==> config.mk <==
export PLATFORM = ihp-sg13g2
export DESIGN_NAME = hazard_ctrl_flat
export DESIGN_NICKNAME = d
export VERILOG_FILES = /design/src/rtl/hazard_ctrl_pkg.sv /design/src/rtl/hazard_ctrl_if.sv /design/src/rtl/hazard_ctrl_perf_cnt.sv /design/src/rtl/hazard_ctrl.sv /design/src/flat_wrapper.sv
export SDC_FILE = /design/constraint.sdc
export NUM_CORES = 1
export LEC_CHECK = 0
export BUFFER_PORTS_ARGS = -buffer_cell sg13g2_buf_4
export CAP_MARGIN = 10
export CORE_AREA = 20 20 83 86
export DETAILED_ROUTE_END_ITERATION = 8
export DIE_AREA = 0 0 103 106
export PLACE_DENSITY = 0.3
export SYNTH_ARGS = -nofsm -noshare
export SYNTH_HDL_FRONTEND = slang
export SYNTH_SLANG_ARGS = --single-unit
export TNS_END_PERCENT = 20
==> constraint.sdc <==
create_clock -name clk -period 0.8 [get_ports clk]
set_input_delay 0 -clock clk [delete_from_list [all_inputs] [get_ports clk]]
set_output_delay 0 -clock clk [all_outputs]
set_load 0.1 [all_outputs]
==> src/rtl/hazard_ctrl_pkg.sv <==
// Shared types and constants for the pipeline hazard controller: state encoding,
// stall/flush counter width and a parameter sanity check.
package hazard_pkg;

   typedef enum logic [1:0] {
      IDLE     = 2'd0,
      LU_STALL = 2'd1,
      FLUSH    = 2'd2
   } hz_state_e;

   localparam int CNT_W = $clog2(5);

   // Load-use bubbles are limited to 1..4 and redirect kill depth to 2..4.
   function automatic bit hz_params_ok(input int loadStall, input int flushCyc);
      return (loadStall >= 1) && (loadStall <= 4) && (flushCyc >= 2) && (flushCyc <= 4);
   endfunction

endpackage

==> src/rtl/hazard_ctrl_if.sv <==
// Signal bundle between the ID/EX pipeline and the hazard controller.
// The master side is the pipeline; the slave side is the hazard controller.
interface hazard_ctrl_if #(
   parameter int REG_ADDR_W = 5
);
   logic [REG_ADDR_W-1:0] rs1;
   logic [REG_ADDR_W-1:0] rs2;
   logic                  rs1_used;
   logic                  rs2_used;
   logic                  ID_EX_MemRead;
   logic [REG_ADDR_W-1:0] ID_EX_rd;
   logic                  ex_redirect;
   logic                  mem_wait;
   logic                  hz_PC_Write;
   logic                  hz_IF_ID_Write;
   logic                  hz_IF_ID_flush;
   logic                  hz_bubble;
   logic                  hz_pipe_hold;

   modport master (
      output rs1, rs2, rs1_used, rs2_used, ID_EX_MemRead, ID_EX_rd, ex_redirect, mem_wait,
      input  hz_PC_Write, hz_IF_ID_Write, hz_IF_ID_flush, hz_bubble, hz_pipe_hold
   );

   modport slave (
      input  rs1, rs2, rs1_used, rs2_used, ID_EX_MemRead, ID_EX_rd, ex_redirect, mem_wait,
      output hz_PC_Write, hz_IF_ID_Write, hz_IF_ID_flush, hz_bubble, hz_pipe_hold
   );
endinterface

==> src/rtl/hazard_ctrl_perf_cnt.sv <==
// Free-running 32-bit event counters for load-use bubbles and IF/ID flushes.
// Instantiated only when HAZARD_PERF_CNT_EN is defined.
module hazard_perf_cnt (
   input  logic        clk,
   input  logic        rst,
   input  logic        i_stallInc,
   input  logic        i_flushInc,
   output logic [31:0] o_stallCnt,
   output logic [31:0] o_flushCnt
);

   logic [31:0] r_stallCnt;
   logic [31:0] r_flushCnt;

   always_ff @(posedge clk) begin
      if (rst) begin
         r_stallCnt <= '0;
         r_flushCnt <= '0;
      end else begin
         if (i_stallInc) r_stallCnt <= r_stallCnt + 32'd1;
         if (i_flushInc) r_flushCnt <= r_flushCnt + 32'd1;
      end
   end

   assign o_stallCnt = r_stallCnt;
   assign o_flushCnt = r_flushCnt;

endmodule

==> src/rtl/hazard_ctrl.sv <==
// Pipeline hazard controller: multi-cycle load-use stalls, redirect flushing and memory-wait freeze.
// Optional performance counters (hz_stall_cnt/hz_flush_cnt) are built when HAZARD_PERF_CNT_EN is defined.
module hazard_ctrl
   import hazard_pkg::*;
#(
   parameter int REG_ADDR_W = 5,
   parameter int LOAD_STALL = 1,
   parameter int FLUSH_CYC  = 2
) (
   input  logic        clk,
   input  logic        rst,
   hazard_ctrl_if.slave hz
`ifdef HAZARD_PERF_CNT_EN
   ,
   output logic [31:0] hz_stall_cnt,
   output logic [31:0] hz_flush_cnt
`endif
);

   if (!hz_params_ok(LOAD_STALL, FLUSH_CYC)) begin : g_badParams
      $error("hazard_ctrl: LOAD_STALL must be 1..4 and FLUSH_CYC 2..4");
   end

   localparam logic [CNT_W-1:0] STALL_INIT = CNT_W'(LOAD_STALL - 1);
   localparam logic [CNT_W-1:0] FLUSH_INIT = CNT_W'(FLUSH_CYC - 2);
   localparam logic [CNT_W-1:0] CNT_ONE    = CNT_W'(1);

   hz_state_e        r_state;
   hz_state_e        w_nextState;
   logic [CNT_W-1:0] r_cnt;
   logic [CNT_W-1:0] w_nextCnt;
   logic             w_luHit;
   logic             w_pcWrite;
   logic             w_ifIdWrite;
   logic             w_flush;
   logic             w_bubble;
   logic             w_hold;

   // x0 never carries a real dependency, and an unread source cannot create one.
   assign w_luHit = hz.ID_EX_MemRead && (hz.ID_EX_rd != '0) &&
                    ((hz.rs1_used && (hz.rs1 == hz.ID_EX_rd)) ||
                     (hz.rs2_used && (hz.rs2 == hz.ID_EX_rd)));

   always_ff @(posedge clk) begin
      if (rst) begin
         r_state <= IDLE;
         r_cnt   <= '0;
      end else begin
         r_state <= w_nextState;
         r_cnt   <= w_nextCnt;
      end
   end

   always_comb begin
      w_nextState = r_state;
      w_nextCnt   = r_cnt;
      w_pcWrite   = 1'b0;
      w_ifIdWrite = 1'b0;
      w_flush     = 1'b0;
      w_bubble    = 1'b0;
      w_hold      = 1'b0;
      if (rst) begin
         w_nextState = IDLE;
         w_nextCnt   = '0;
      end else if (hz.mem_wait) begin
         w_hold = 1'b1;
      end else if (hz.ex_redirect) begin
         w_pcWrite   = 1'b1;
         w_ifIdWrite = 1'b1;
         w_flush     = 1'b1;
         w_bubble    = 1'b1;
         if (FLUSH_CYC > 2) begin
            w_nextState = FLUSH;
            w_nextCnt   = FLUSH_INIT;
         end else begin
            w_nextState = IDLE;
            w_nextCnt   = '0;
         end
      end else begin
         unique case (r_state)
            LU_STALL: begin
               w_bubble  = 1'b1;
               w_nextCnt = r_cnt - CNT_ONE;
               if (r_cnt <= CNT_ONE) w_nextState = IDLE;
            end
            FLUSH: begin
               w_pcWrite   = 1'b1;
               w_ifIdWrite = 1'b1;
               w_flush     = 1'b1;
               w_nextCnt   = r_cnt - CNT_ONE;
               if (r_cnt <= CNT_ONE) w_nextState = IDLE;
            end
            default: begin
               if (w_luHit) begin
                  w_bubble = 1'b1;
                  if (LOAD_STALL > 1) begin
                     w_nextState = LU_STALL;
                     w_nextCnt   = STALL_INIT;
                  end
               end else begin
                  w_pcWrite   = 1'b1;
                  w_ifIdWrite = 1'b1;
               end
            end
         endcase
      end
   end

   assign hz.hz_PC_Write    = w_pcWrite;
   assign hz.hz_IF_ID_Write = w_ifIdWrite;
   assign hz.hz_IF_ID_flush = w_flush;
   assign hz.hz_bubble      = w_bubble;
   assign hz.hz_pipe_hold   = w_hold;

`ifdef HAZARD_PERF_CNT_EN
   // A bubble outside a redirect cycle can only come from a load-use stall.
   logic w_luBubble;
   assign w_luBubble = w_bubble & ~hz.ex_redirect;

   hazard_perf_cnt u_perfCnt (
      .clk        (clk),
      .rst        (rst),
      .i_stallInc (w_luBubble),
      .i_flushInc (w_flush),
      .o_stallCnt (hz_stall_cnt),
      .o_flushCnt (hz_flush_cnt)
   );
`endif

endmodule

==> src/flat_wrapper.sv <==
// flat-port wrapper written by rule: the top's interface ports become plain ports
module hazard_ctrl_flat import hazard_pkg::*;
#(
   parameter int REG_ADDR_W = 5,
   parameter int LOAD_STALL = 1,
   parameter int FLUSH_CYC  = 2
)
  (clk, rst, hz_rs1, hz_rs2, hz_rs1_used, hz_rs2_used, hz_ID_EX_MemRead, hz_ID_EX_rd, hz_ex_redirect, hz_mem_wait, hz_hz_PC_Write, hz_hz_IF_ID_Write, hz_hz_IF_ID_flush, hz_hz_bubble, hz_hz_pipe_hold);
  hazard_ctrl_if #(.REG_ADDR_W(REG_ADDR_W)) hz_i ();
  input  logic clk;
  input  logic rst;
  input wire logic [$bits(hz_i.rs1)-1:0] hz_rs1;
  input wire logic [$bits(hz_i.rs2)-1:0] hz_rs2;
  input wire logic [$bits(hz_i.rs1_used)-1:0] hz_rs1_used;
  input wire logic [$bits(hz_i.rs2_used)-1:0] hz_rs2_used;
  input wire logic [$bits(hz_i.ID_EX_MemRead)-1:0] hz_ID_EX_MemRead;
  input wire logic [$bits(hz_i.ID_EX_rd)-1:0] hz_ID_EX_rd;
  input wire logic [$bits(hz_i.ex_redirect)-1:0] hz_ex_redirect;
  input wire logic [$bits(hz_i.mem_wait)-1:0] hz_mem_wait;
  output wire logic [$bits(hz_i.hz_PC_Write)-1:0] hz_hz_PC_Write;
  output wire logic [$bits(hz_i.hz_IF_ID_Write)-1:0] hz_hz_IF_ID_Write;
  output wire logic [$bits(hz_i.hz_IF_ID_flush)-1:0] hz_hz_IF_ID_flush;
  output wire logic [$bits(hz_i.hz_bubble)-1:0] hz_hz_bubble;
  output wire logic [$bits(hz_i.hz_pipe_hold)-1:0] hz_hz_pipe_hold;
  assign hz_i.rs1 = hz_rs1;
  assign hz_i.rs2 = hz_rs2;
  assign hz_i.rs1_used = hz_rs1_used;
  assign hz_i.rs2_used = hz_rs2_used;
  assign hz_i.ID_EX_MemRead = hz_ID_EX_MemRead;
  assign hz_i.ID_EX_rd = hz_ID_EX_rd;
  assign hz_i.ex_redirect = hz_ex_redirect;
  assign hz_i.mem_wait = hz_mem_wait;
  assign hz_hz_PC_Write = hz_i.hz_PC_Write;
  assign hz_hz_IF_ID_Write = hz_i.hz_IF_ID_Write;
  assign hz_hz_IF_ID_flush = hz_i.hz_IF_ID_flush;
  assign hz_hz_bubble = hz_i.hz_bubble;
  assign hz_hz_pipe_hold = hz_i.hz_pipe_hold;
  hazard_ctrl #(.REG_ADDR_W(REG_ADDR_W), .LOAD_STALL(LOAD_STALL), .FLUSH_CYC(FLUSH_CYC)) u_core (.clk(clk), .rst(rst), .hz(hz_i));
endmodule
Word-level counts from Yosys, hierarchy flattened
Cells that the tools add are included.
{"block": "classes", "n_addsub": 1, "magnitude_cmp": 1, "n_eq_ne": 4, "muxes": 21, "bitwise": 1, "reduce_logical": 11}
{"cell": "$mux W1", "n": 14}
{"cell": "$eq A5 B5 Y1", "n": 2}
{"cell": "$mux W2", "n": 3}
{"cell": "$mux W3", "n": 2}
{"cell": "$reduce_bool A5 Y1", "n": 1}
{"cell": "$logic_and A1 B1 Y1", "n": 4}
{"cell": "$pmux W1 S2", "n": 2}
{"cell": "$reduce_bool A2 Y1", "n": 2}
{"cell": "$le A3 B1 Y1 const B", "n": 1}
{"cell": "$reduce_and A3 Y1", "n": 1}
{"cell": "$sub A3 B1 Y3 const B", "n": 1}
{"cell": "$eq A2 B1 Y1 const B", "n": 1}
{"cell": "$eq A2 B2 Y1 const B", "n": 1}
{"cell": "$reduce_and A2 Y1", "n": 1}
{"cell": "$reduce_or A2 Y1", "n": 1}
{"cell": "$logic_or A1 B1 Y1", "n": 1}
{"cell": "$not A1 Y1", "n": 1}
{"block": "totals", "reg_bits": 5, "input_bits": 22, "out_inout_bits": 5, "word_cells": 41}

Depth between registers and ports, before layout
Gate-level depths: netlist of the first run.
{"block": "depth", "word_depth": 9, "mapped_depth": 6, "depth_no_buf": 5}

Least setup slack after synthesis of the first run
No wires, ideal clock.
{"block": "synth_path", "path_type": "input-to-output", "start": "in hz_ID_EX_rd[1]", "end": "out hz_hz_PC_Write", "arrival_ns": 1.496, "required_ns": 0.800, "path_slack_ns": -0.696, "stages": 5, "cell_sequence": "or4_2 -> o21ai_1 -> nor3_1 -> nor2_1 -> buf_1"}
{"block": "synth_via", "elab_chain_cells": 9, "word_cells_on_any_way": 13}
{"item": "start: declaration", "line_no": "flat_wrapper.sv:17", "rtl": "input wire logic [$bits(hz_i.ID_EX_rd)-1:0] hz_ID_EX_rd;"}
{"item": "$eq A5 B5 Y1 (on tied branches)", "line_no": "hazard_ctrl.sv:41, hazard_ctrl.sv:42"}
{"item": "$logic_and A1 B1 Y1 (on tied branches)", "line_no": "hazard_ctrl.sv:41, hazard_ctrl.sv:42"}
{"item": "$logic_or A1 B1 Y1", "line_no": "hazard_ctrl.sv:41", "rtl": "((hz.rs1_used && (hz.rs1 == hz.ID_EX_rd)) ||"}
{"item": "$logic_and A1 B1 Y1 (*)", "line_no": "hazard_ctrl.sv:40", "rtl": "assign w_luHit = hz.ID_EX_MemRead && (hz.ID_EX_rd != '0) &&"}
{"item": "$mux W1 (*)"}
{"item": "$pmux W1 S2 (*)"}
{"item": "$mux W1 (*) (3 in a row)"}
{"item": "end: declaration", "line_no": "flat_wrapper.sv:20", "rtl": "output wire logic [$bits(hz_i.hz_PC_Write)-1:0] hz_hz_PC_Write;"}
Mark *: on every way between the ends. The rest lies on a longest branch, timed or not.

Worst setup path in the final report of the first run
{"block": "layout_path", "start": "in hz_ID_EX_rd[0]", "end": "out hz_hz_PC_Write"}
{"block": "layout_via", "elab_chain_cells": 9, "word_cells_on_any_way": 13}
{"item": "$eq A5 B5 Y1 (on tied branches)", "line_no": "hazard_ctrl.sv:41, hazard_ctrl.sv:42"}
{"item": "$logic_and A1 B1 Y1 (on tied branches)", "line_no": "hazard_ctrl.sv:41, hazard_ctrl.sv:42"}
{"item": "$logic_or A1 B1 Y1", "line_no": "hazard_ctrl.sv:41"}
{"item": "$logic_and A1 B1 Y1 (*)", "line_no": "hazard_ctrl.sv:40"}
{"item": "$mux W1 (*)", "line_no": "hazard_ctrl.sv:94", "rtl": "if (w_luHit) begin"}
{"item": "$pmux W1 S2 (*)", "line_no": "hazard_ctrl.sv:80", "rtl": "unique case (r_state)"}
{"item": "$mux W1 (*)", "line_no": "hazard_ctrl.sv:67", "rtl": "end else if (hz.ex_redirect) begin"}
{"item": "$mux W1 (*)", "line_no": "hazard_ctrl.sv:65", "rtl": "end else if (hz.mem_wait) begin"}
{"item": "$mux W1 (*)", "line_no": "hazard_ctrl.sv:62", "rtl": "if (rst) begin"}
Marked as above.

==> summary.md, run 1 <==
| Metric | Value |
|---|---|
| Cell Pwr Density | 237.8 nW/um2 |
| CP Launch Type | input port |
| Levels on crit path | 7 |
| Syn Nets | 48 |
| Global route overflow | 0 |
| Period utilization | 96.39% |
| HPWL Detailed | 1270 um |
| Pwr top | combinational cells |
| Cell area after synthesis | 321.1 um2 |
| First-pass GRT wire length | 2037 um |
| Routed len/inst | 25.04 um |
| Core Region | 3774 um2 |
| Period minus WS final | 771.1 ps |
| Initial cell density of the core | 8.510% |
| Vias in the first global route | 319 |
| CP Launch Point | hz_ID_EX_rd[0] |
| Well Taps | 0 |
| Slew Viols, Final | 0 |
| Hold Fails Final Rpt | 0 |
| Final WL | 1327 um |
| IO buf count | 26 |
| Crit-path max cell delay | 220 ps |
| Relative slew slack | 95.07% |
| P&R area growth vs syn | 150.8% |
| DIE AREA | 10920 um2 |
| Row count | 16 |
| P_sw | 0.08255 mW |
| Seq cells | 0 |
| Starting DRT DRC Count | 3 |
| Ratio of cells with drive above 1 in the final layout | 60.38% |
| Yosys warnings | 1 |
| Final worst slack | 28.91 ps |
| Max-cap viol count | 0 |
| Commonest cells after routing, fill and taps aside | buf_4, xor2_1, buf_8 |
| Crit path arrival time | 770 ps |
| Ant. Diodes | 0 |
| Worst Setup EP | hz_hz_PC_Write |
| Leak Pwr | 191.4 nW |
| Cell internal pwr | 0.1088 mW |
| Die X | 103 um |
| Mean Syn Cell Area | 12.35 um2 |
| Seq/Total Area, Yosys | 0% |
| CP delay by family, top | simple AND/OR/NAND/NOR gates |
| Worst path slowest cell | or4_2 |
| FF+latch area | 0 um2 |
| Largest net degree at the start of global routing | 4 |
| Crit path kind | input port to output port |
| WP buf/inv | 3 |
| Placed cell count | 53 |
| Critical Path Fanout Max | 2 |
| CP Cell Sequence | buf_16 > buf_16 > or4_2 > o21ai_1 > nor3_1 > nor2_2 > buf_8 |
| Worst-Margin Slew | 123.5 ps |
| Routed Antenna Nets | 0 |
| # fillers | 284 |
| Cell mode on critical path | buf_16 |
| Fin cells | 53 |
| Fraction of power spent switching nets | 43.09% |
| Placer Congestion | 0.5178 |
| Max-fanout violation count | 0 |
| Unique masters post-synth | 14 |
| VDD IR-drop max | 0.5638 mV |
| Total GRT Usage | 1.676% |
| Final-layout clock buffer total | 0 |
| Die height | 106 um |
| DRC Markers | 0 |
| Routed Metal2 length | 480 um |
| Register share of total power | 0% |
| Cell count after synthesis | 26 |
| Status | completed |
| Hold-fix buffer count after cts | 0 |
| RSZ-0062 raised after global routing | yes |
| Vias | 244 |
| Seq. pwr | 0 mW |
| Comb group | 0.191 mW |
| IO Pins | 27 |
| Metal4 routed WL | 0 um |
| Final setup viols | 0 |
| 1st-pass router iterations | 2 |
| Max Clock Freq | 1.297 GHz |
| Via/cell ratio | 4.604 |
| CP Capture Type | output port |
| WL Metal3 | 846 um |
| Worst Hold Class | input port to output port |
| Combinational power share | 99.9% |
| Postcts setup bufs | 0 |
| Most common cell after layout, fill and taps aside | buf_4 |
| Critical Path RT | 800 ps |
| Initial antenna violation count | 0 |
| Post-Place Setup Slack | -19.84 ps |
| Nets | 77 |
==> area by class of cell <==
type / instances / area (um2) / share of cell area (%)
repair buffers: 28 / 488.1 / 60.59
multi-input cells: 24 / 312.1 / 38.74
inverters: 1 / 5.443 / 0.6757
==> per-layer routing <==
metal | share of wire (%) | GRT usage [%] | vias to the layer above
Metal1 | - | - | 141
Metal2 | 36 | 2.897 | 103
Metal3 | 64 | 3.654 | 0
Metal4 | 0 | 0 | 0
Metal5 | 0 | 0 | -
==> per-stage QoR <==
step                util, %  hold WS [ps]  cell area, um2  power (mW)  TNS [ps]
global placement      19.23         232.2           725.8      0.1757    -14.34
floorplan                 -         230.8           341.1     0.08842    -176.5
CTS                   19.47         237.2           734.8      0.1765    -3.104
finish                21.35         233.0           805.6      0.1916         0
detailed placement    19.23         235.5           725.8      0.1737    -21.96
global route          21.35         243.4           805.6      0.2033    -112.7
==> logic make-up after synthesis <==
logic type | Yosys count | synth area share, %
buffers and inverters | 2 | 3.955
XOR/XNOR | 10 | 45.20
AND/OR/NAND/NOR | 11 | 40.12
AO/OA/AOI/OAI | 3 | 10.72
==> Yosys cell counts (all sizes together) <==
master / instances / area [um2]
and2: 2 / 18.14
xnor2: 2 / 29.03
nor4: 2 / 43.55
xor2: 8 / 116.1
nor2: 2 / 14.52
a21oi: 1 / 14.52
nor3: 1 / 9.072
or4: 1 / 16.33
buf: 1 / 7.258
nor2b: 1 / 9.072
or2: 2 / 18.14
o21ai: 1 / 9.072
a22oi: 1 / 10.85
inv: 1 / 5.443
==> power by group through the flow <==
| stage | Sequential, mW | Combinational (mW) | Clock, mW |
|---|---|---|---|
| 5_1_grt | 0 | 0.203 | 0 |
| 4_1_cts | 0 | 0.177 | 0 |
| 3_5_place_dp | 0 | 0.174 | 0 |
| 3_3_place_gp | 0 | 0.176 | 0 |
| 2_1_floorplan | 0 | 0.0884 | 0 |
==> worst min-delay path, stage by stage <==
cell     delay (ps)
buf_4            70
nor2b_1          30
buf_4           130
==> what timing repair did <==
action / in CTS / in global routing
cloned: 0 / 0
resized for setup: 1 / 5
endpoints found under the hold margin: 0 / 0
endpoints found under the setup margin: 3 / 3
pin swaps: 0 / 5
==> worst min-delay path by stage <==
stage | cells past startpoint | slack [ps] | to | start
2_1_floorplan | 1 | 230 | hz_hz_pipe_hold | rst
3_3_place_gp | 3 | 230 | hz_hz_pipe_hold | rst
3_5_place_dp | 3 | 240 | hz_hz_pipe_hold | rst
4_1_cts | 3 | 240 | hz_hz_pipe_hold | rst
5_1_grt | 3 | 240 | hz_hz_pipe_hold | rst
6_report | 3 | 230 | hz_hz_pipe_hold | rst
Note: power is estimated with default switching activity, not from simulation.
==> run 2, diff against run 1 <==
--- a/config.mk
+++ b/config.mk
@@ -5,7 +5,7 @@
 export SDC_FILE = /design/constraint.sdc
 export NUM_CORES = 1
 export LEC_CHECK = 0
-export BUFFER_PORTS_ARGS = -buffer_cell sg13g2_buf_4
+export BUFFER_PORTS_ARGS = -buffer_cell sg13g2_buf_2
 export CAP_MARGIN = 10
 export CORE_AREA = 20 20 83 86
 export DETAILED_ROUTE_END_ITERATION = 8
==> summary.md, run 2 (synthesized netlist as in run 1, its figures left out) <==
| Metric | Value |
|---|---|
| Row count | 16 |
| Postcts setup bufs | 0 |
| Dpl cell area | 669.5 um2 |
| Worst path slowest cell | or4_2 |
| VDD IR-drop max | 0.6510 mV |
| Nets | 76 |
| Hold Fails Final Rpt | 0 |
| Via/cell ratio | 4.673 |
| Final Cell Area | 763.9 um2 |
| Hold-fix buffer count after cts | 0 |
| Vias in the first global route | 294 |
| Final WL | 1353 um |
| Status | completed |
| Total GRT Usage | 1.618% |
| Cell mode on critical path | buf_16 |
| Final-layout clock buffer total | 0 |
| Pwr Total | 0.1851 mW |
| Global route overflow | 0 |
| CP delay by family, top | simple AND/OR/NAND/NOR gates |
| Fin cells | 52 |
| RSZ-0062 raised after global routing | yes |
| CP Launch Type | input port |
| FF+latch area | 0 um2 |
| DIE AREA | 10920 um2 |
| Largest net degree at the start of global routing | 4 |
| CP Capture Type | output port |
| IO buf count | 26 |
| Placed cell count | 52 |
| Cell Pwr Density | 242.4 nW/um2 |
| Starting DRT DRC Count | 14 |
| Critical Path RT | 800 ps |
| Pwr top | combinational cells |
| Post-Place Setup Slack | -31.63 ps |
| Period minus WS final | 785.5 ps |
| Max-fanout violation count | 0 |
| 1st-pass router iterations | 2 |
| DRC Markers | 0 |
| Most common cell after layout, fill and taps aside | buf_2 |
| Commonest cells after routing, fill and taps aside | buf_2, xor2_1, buf_16 |
| CP Cell Sequence | buf_16 > or4_2 > o21ai_1 > nor3_2 > nor2_2 > buf_16 |
| P&R area growth vs syn | 137.9% |
| Worst-Margin Slew | 217.1 ps |
| Leak Pwr | 195.3 nW |
| Initial antenna violation count | 0 |
| P_sw | 0.08416 mW |
| Crit path kind | input port to output port |
| Seq cells | 0 |
| Relative slew slack | 91.34% |
| Ant. Diodes | 0 |
| Seq. pwr | 0 mW |
| WP buf/inv | 2 |
| Period utilization | 98.19% |
| Initial cell density of the core | 8.510% |
| Final worst slack | 14.48 ps |
| Cell internal pwr | 0.1008 mW |
| Die height | 106 um |
| Ratio of cells with drive above 1 in the final layout | 61.54% |
| Crit path arrival time | 790 ps |
| Routed Antenna Nets | 0 |
| First-pass GRT wire length | 1821 um |
| Core Region | 3774 um2 |
| Worst Hold Class | input port to output port |
| Register share of total power | 0% |
| Vias | 243 |
| Slew Viols, Final | 0 |
| Crit-path max cell delay | 240 ps |
| Max Clock Freq | 1.273 GHz |
| Routed len/inst | 26.02 um |
| IO Pins | 27 |
| Critical Path Fanout Max | 3 |
| Combinational power share | 99.9% |
| Final setup viols | 0 |
| Comb group | 0.185 mW |
| Max-cap viol count | 0 |
| Placer Congestion | 0.5201 |
| Fraction of power spent switching nets | 45.46% |
| Well Taps | 0 |
| # fillers | 279 |
| Die X | 103 um |
## run 2: cell types whose count changed in the layout (fill, tap and decap cells not counted)
cell / delta
buf_8: -2
buf_2: +20
buf_4: -22
nor3_1: -1
buf_16: +3
nor3_2: +1
## run 2: cell type report
cell class,count,area (um2),share of cell area (%)
Inverter,1,5.443,0.7126
Timing Repair Buffer,27,439.1,57.48
Multi-Input combinational cell,24,319.3,41.81
## run 2: stage by stage
step	setup TNS (ps)	hold slack, ps	util, %
3_5_place_dp	-82.95	274.0	17.74
2_1_floorplan	-176.5	230.8	-
5_1_grt	-126.9	285.3	20.24
3_3_place_gp	-95.52	271.2	17.74
6_report	0	272.0	20.24
4_1_cts	-58.84	275.3	20.24
## run 2: metal layers
layer | track usage (%) | vias up | routed length, um
Metal4 | 0 | 0 | 0
Metal5 | 0 | - | 0
Metal3 | 3.884 | 0 | 886
Metal1 | - | 140 | -
Metal2 | 2.299 | 103 | 466
## run 2: timing repair
item                                    in CTS  in global routing
hold endpoints to repair                     0                  0
endpoints found under the setup margin       3                  3
pin swaps                                    9                  5
resized for setup                            6                  0
gates cloned                                 0                  0
## run 2: power groups by stage
stage | Clock [mW] | Sequential (mW) | Combinational, mW
global placement | 0 | 0 | 0.167
detailed placement | 0 | 0 | 0.166
floorplan | 0 | 0 | 0.0884
CTS | 0 | 0 | 0.187
global route | 0 | 0 | 0.195
## run 2: final timing paths
check	start	slack [ps]	end	depth (start not counted)
worst max-delay path	hz_ID_EX_rd[0]	10	hz_hz_PC_Write	6
worst min-delay path	rst	270	hz_hz_pipe_hold	3
==> run 3, diff against run 2 <==
--- a/config.mk
+++ b/config.mk
@@ -5,11 +5,11 @@
 export SDC_FILE = /design/constraint.sdc
 export NUM_CORES = 1
 export LEC_CHECK = 0
-export BUFFER_PORTS_ARGS = -buffer_cell sg13g2_buf_2
-export CAP_MARGIN = 10
+export CAP_MARGIN = 20
 export CORE_AREA = 20 20 83 86
 export DETAILED_ROUTE_END_ITERATION = 8
 export DIE_AREA = 0 0 103 106
+export DONT_BUFFER_PORTS = 1
 export PLACE_DENSITY = 0.3
 export SYNTH_ARGS = -nofsm -noshare
 export SYNTH_HDL_FRONTEND = slang
==> summary.md, run 3 (synthesized netlist as in run 1, its figures left out) <==
| Metric | Value |
|---|---|
| P&R area growth vs syn | 19.21% |
| Max-fanout violation count | 0 |
| Register share of total power | 0% |
| Crit path arrival time | 720 ps |
| Dpl cell area | 382.8 um2 |
| Critical Path RT | 800 ps |
| Nets | 53 |
| Final Cell Area | 382.8 um2 |
| Initial cell density of the core | 8.510% |
| Fraction of power spent switching nets | 62.34% |
| Vias in the first global route | 207 |
| Seq. pwr | 0 mW |
| Comb group | 0.101 mW |
| Routed len/inst | 40.66 um |
| DIE AREA | 10920 um2 |
| IO Pins | 27 |
| Most common cell after layout, fill and taps aside | xor2_1 |
| Hold Fails Final Rpt | 0 |
| Crit path kind | input port to output port |
| Vias | 165 |
| CP Launch Type | input port |
| Ant. Diodes | 0 |
| Worst path slowest cell | nor4_2 |
| RSZ-0062 raised after global routing | no |
| Final worst slack | 77.95 ps |
| Final-layout clock buffer total | 0 |
| Via/cell ratio | 5.690 |
| Combinational power share | 99.8% |
| Status | completed |
| Worst Hold Class | input port to output port |
| Ratio of cells with drive above 1 in the final layout | 31.03% |
| Core Region | 3774 um2 |
| Hold-fix buffer count after cts | 0 |
| Pwr top | combinational cells |
| Largest net degree at the start of global routing | 4 |
| Period minus WS final | 722.1 ps |
| Hold path depth | 2 |
| Routed Antenna Nets | 0 |
| DRC Markers | 0 |
| Starting DRT DRC Count | 11 |
| Final WL | 1179 um |
| Postcts setup bufs | 0 |
| Placed cell count | 29 |
| VDD IR-drop max | 0.3028 mV |
| Metal4 routed WL | 0 um |
| 1st-pass router iterations | 3 |
| Final Util | 10.14% |
| Leak Pwr | 212.3 nW |
| Die X | 103 um |
| Max-cap viol count | 0 |
| Routed Metal2 length | 419 um |
| Placer Congestion | 0.5235 |
| Max Clock Freq | 1.385 GHz |
| Global route overflow | 0 |
| First-pass GRT wire length | 1612 um |
| WL Metal3 | 760 um |
| FF+latch area | 0 um2 |
| HPWL Detailed | 1145 um |
| Post-cts sizing count | 0 |
| Worst hold slack | 204.8 ps |
| Slew Viols, Final | 0 |
| IO buf count | 0 |
| Fin cells | 29 |
| Period utilization | 90.26% |
| Relative slew slack | 91.38% |
| Well Taps | 0 |
| Initial antenna violation count | 0 |
| Total GRT Usage | 1.435% |
| Row count | 16 |
| CP Capture Type | output port |
| Die height | 106 um |
| Final setup viols | 0 |
| Cell internal pwr | 0.03794 mW |
| Crit-path max cell delay | 150 ps |
| Cell Pwr Density | 264.6 nW/um2 |
| Critical Path Fanout Max | 2 |
| Post-Place Setup Slack | 56.67 ps |
| Seq cells | 0 |
| CP Cell Sequence | xor2_1 > nor4_2 > a22oi_1 > nor3_1 > nor2_2 > buf_8 |
| Worst-Margin Slew | 216.1 ps |
| P_sw | 0.06315 mW |
==> run 3: worst max-delay path: cells and delay by family <==
kind	cells	cell delay, ps
simple gates	3	360
xor+xnor	1	100
buf+inv	1	140
compound gates	1	120
==> run 3: metal layers <==
metal | share of wire (%) | global-route usage, % | up-vias
Metal1 | - | - | 93
Metal2 | 36 | 2.483 | 72
Metal3 | 64 | 3.127 | 0
Metal4 | 0 | 0 | 0
Metal5 | 0 | 0 | -
==> run 3: power groups by stage <==
stage                     clock (mW)  sequential, mW  combinational [mW]
after floorplan                    0               0              0.0884
after global routing               0               0               0.107
after detailed placement           0               0               0.102
after global placement             0               0               0.102
after CTS                          0               0               0.102
==> run 3: area by class of cell <==
type | instances | area, um2
timing repair buffer | 4 | 65.32
inverter | 1 | 5.443
multi-input combinational | 24 | 312.1
fill | 293 | 3391
==> run 3: final timing paths <==
kind      start           endpoint  slack (ps)
max   hz_rs1[2]  hz_hz_IF_ID_Write          80
min         rst    hz_hz_pipe_hold         200
==> run 3: metrics by stage <==
stage               total power, mW  TNS (ps)
global route                 0.1066         0
CTS                          0.1022         0
finish                       0.1013         0
global placement             0.1016         0
detailed placement           0.1017         0
floorplan                   0.08842    -176.5
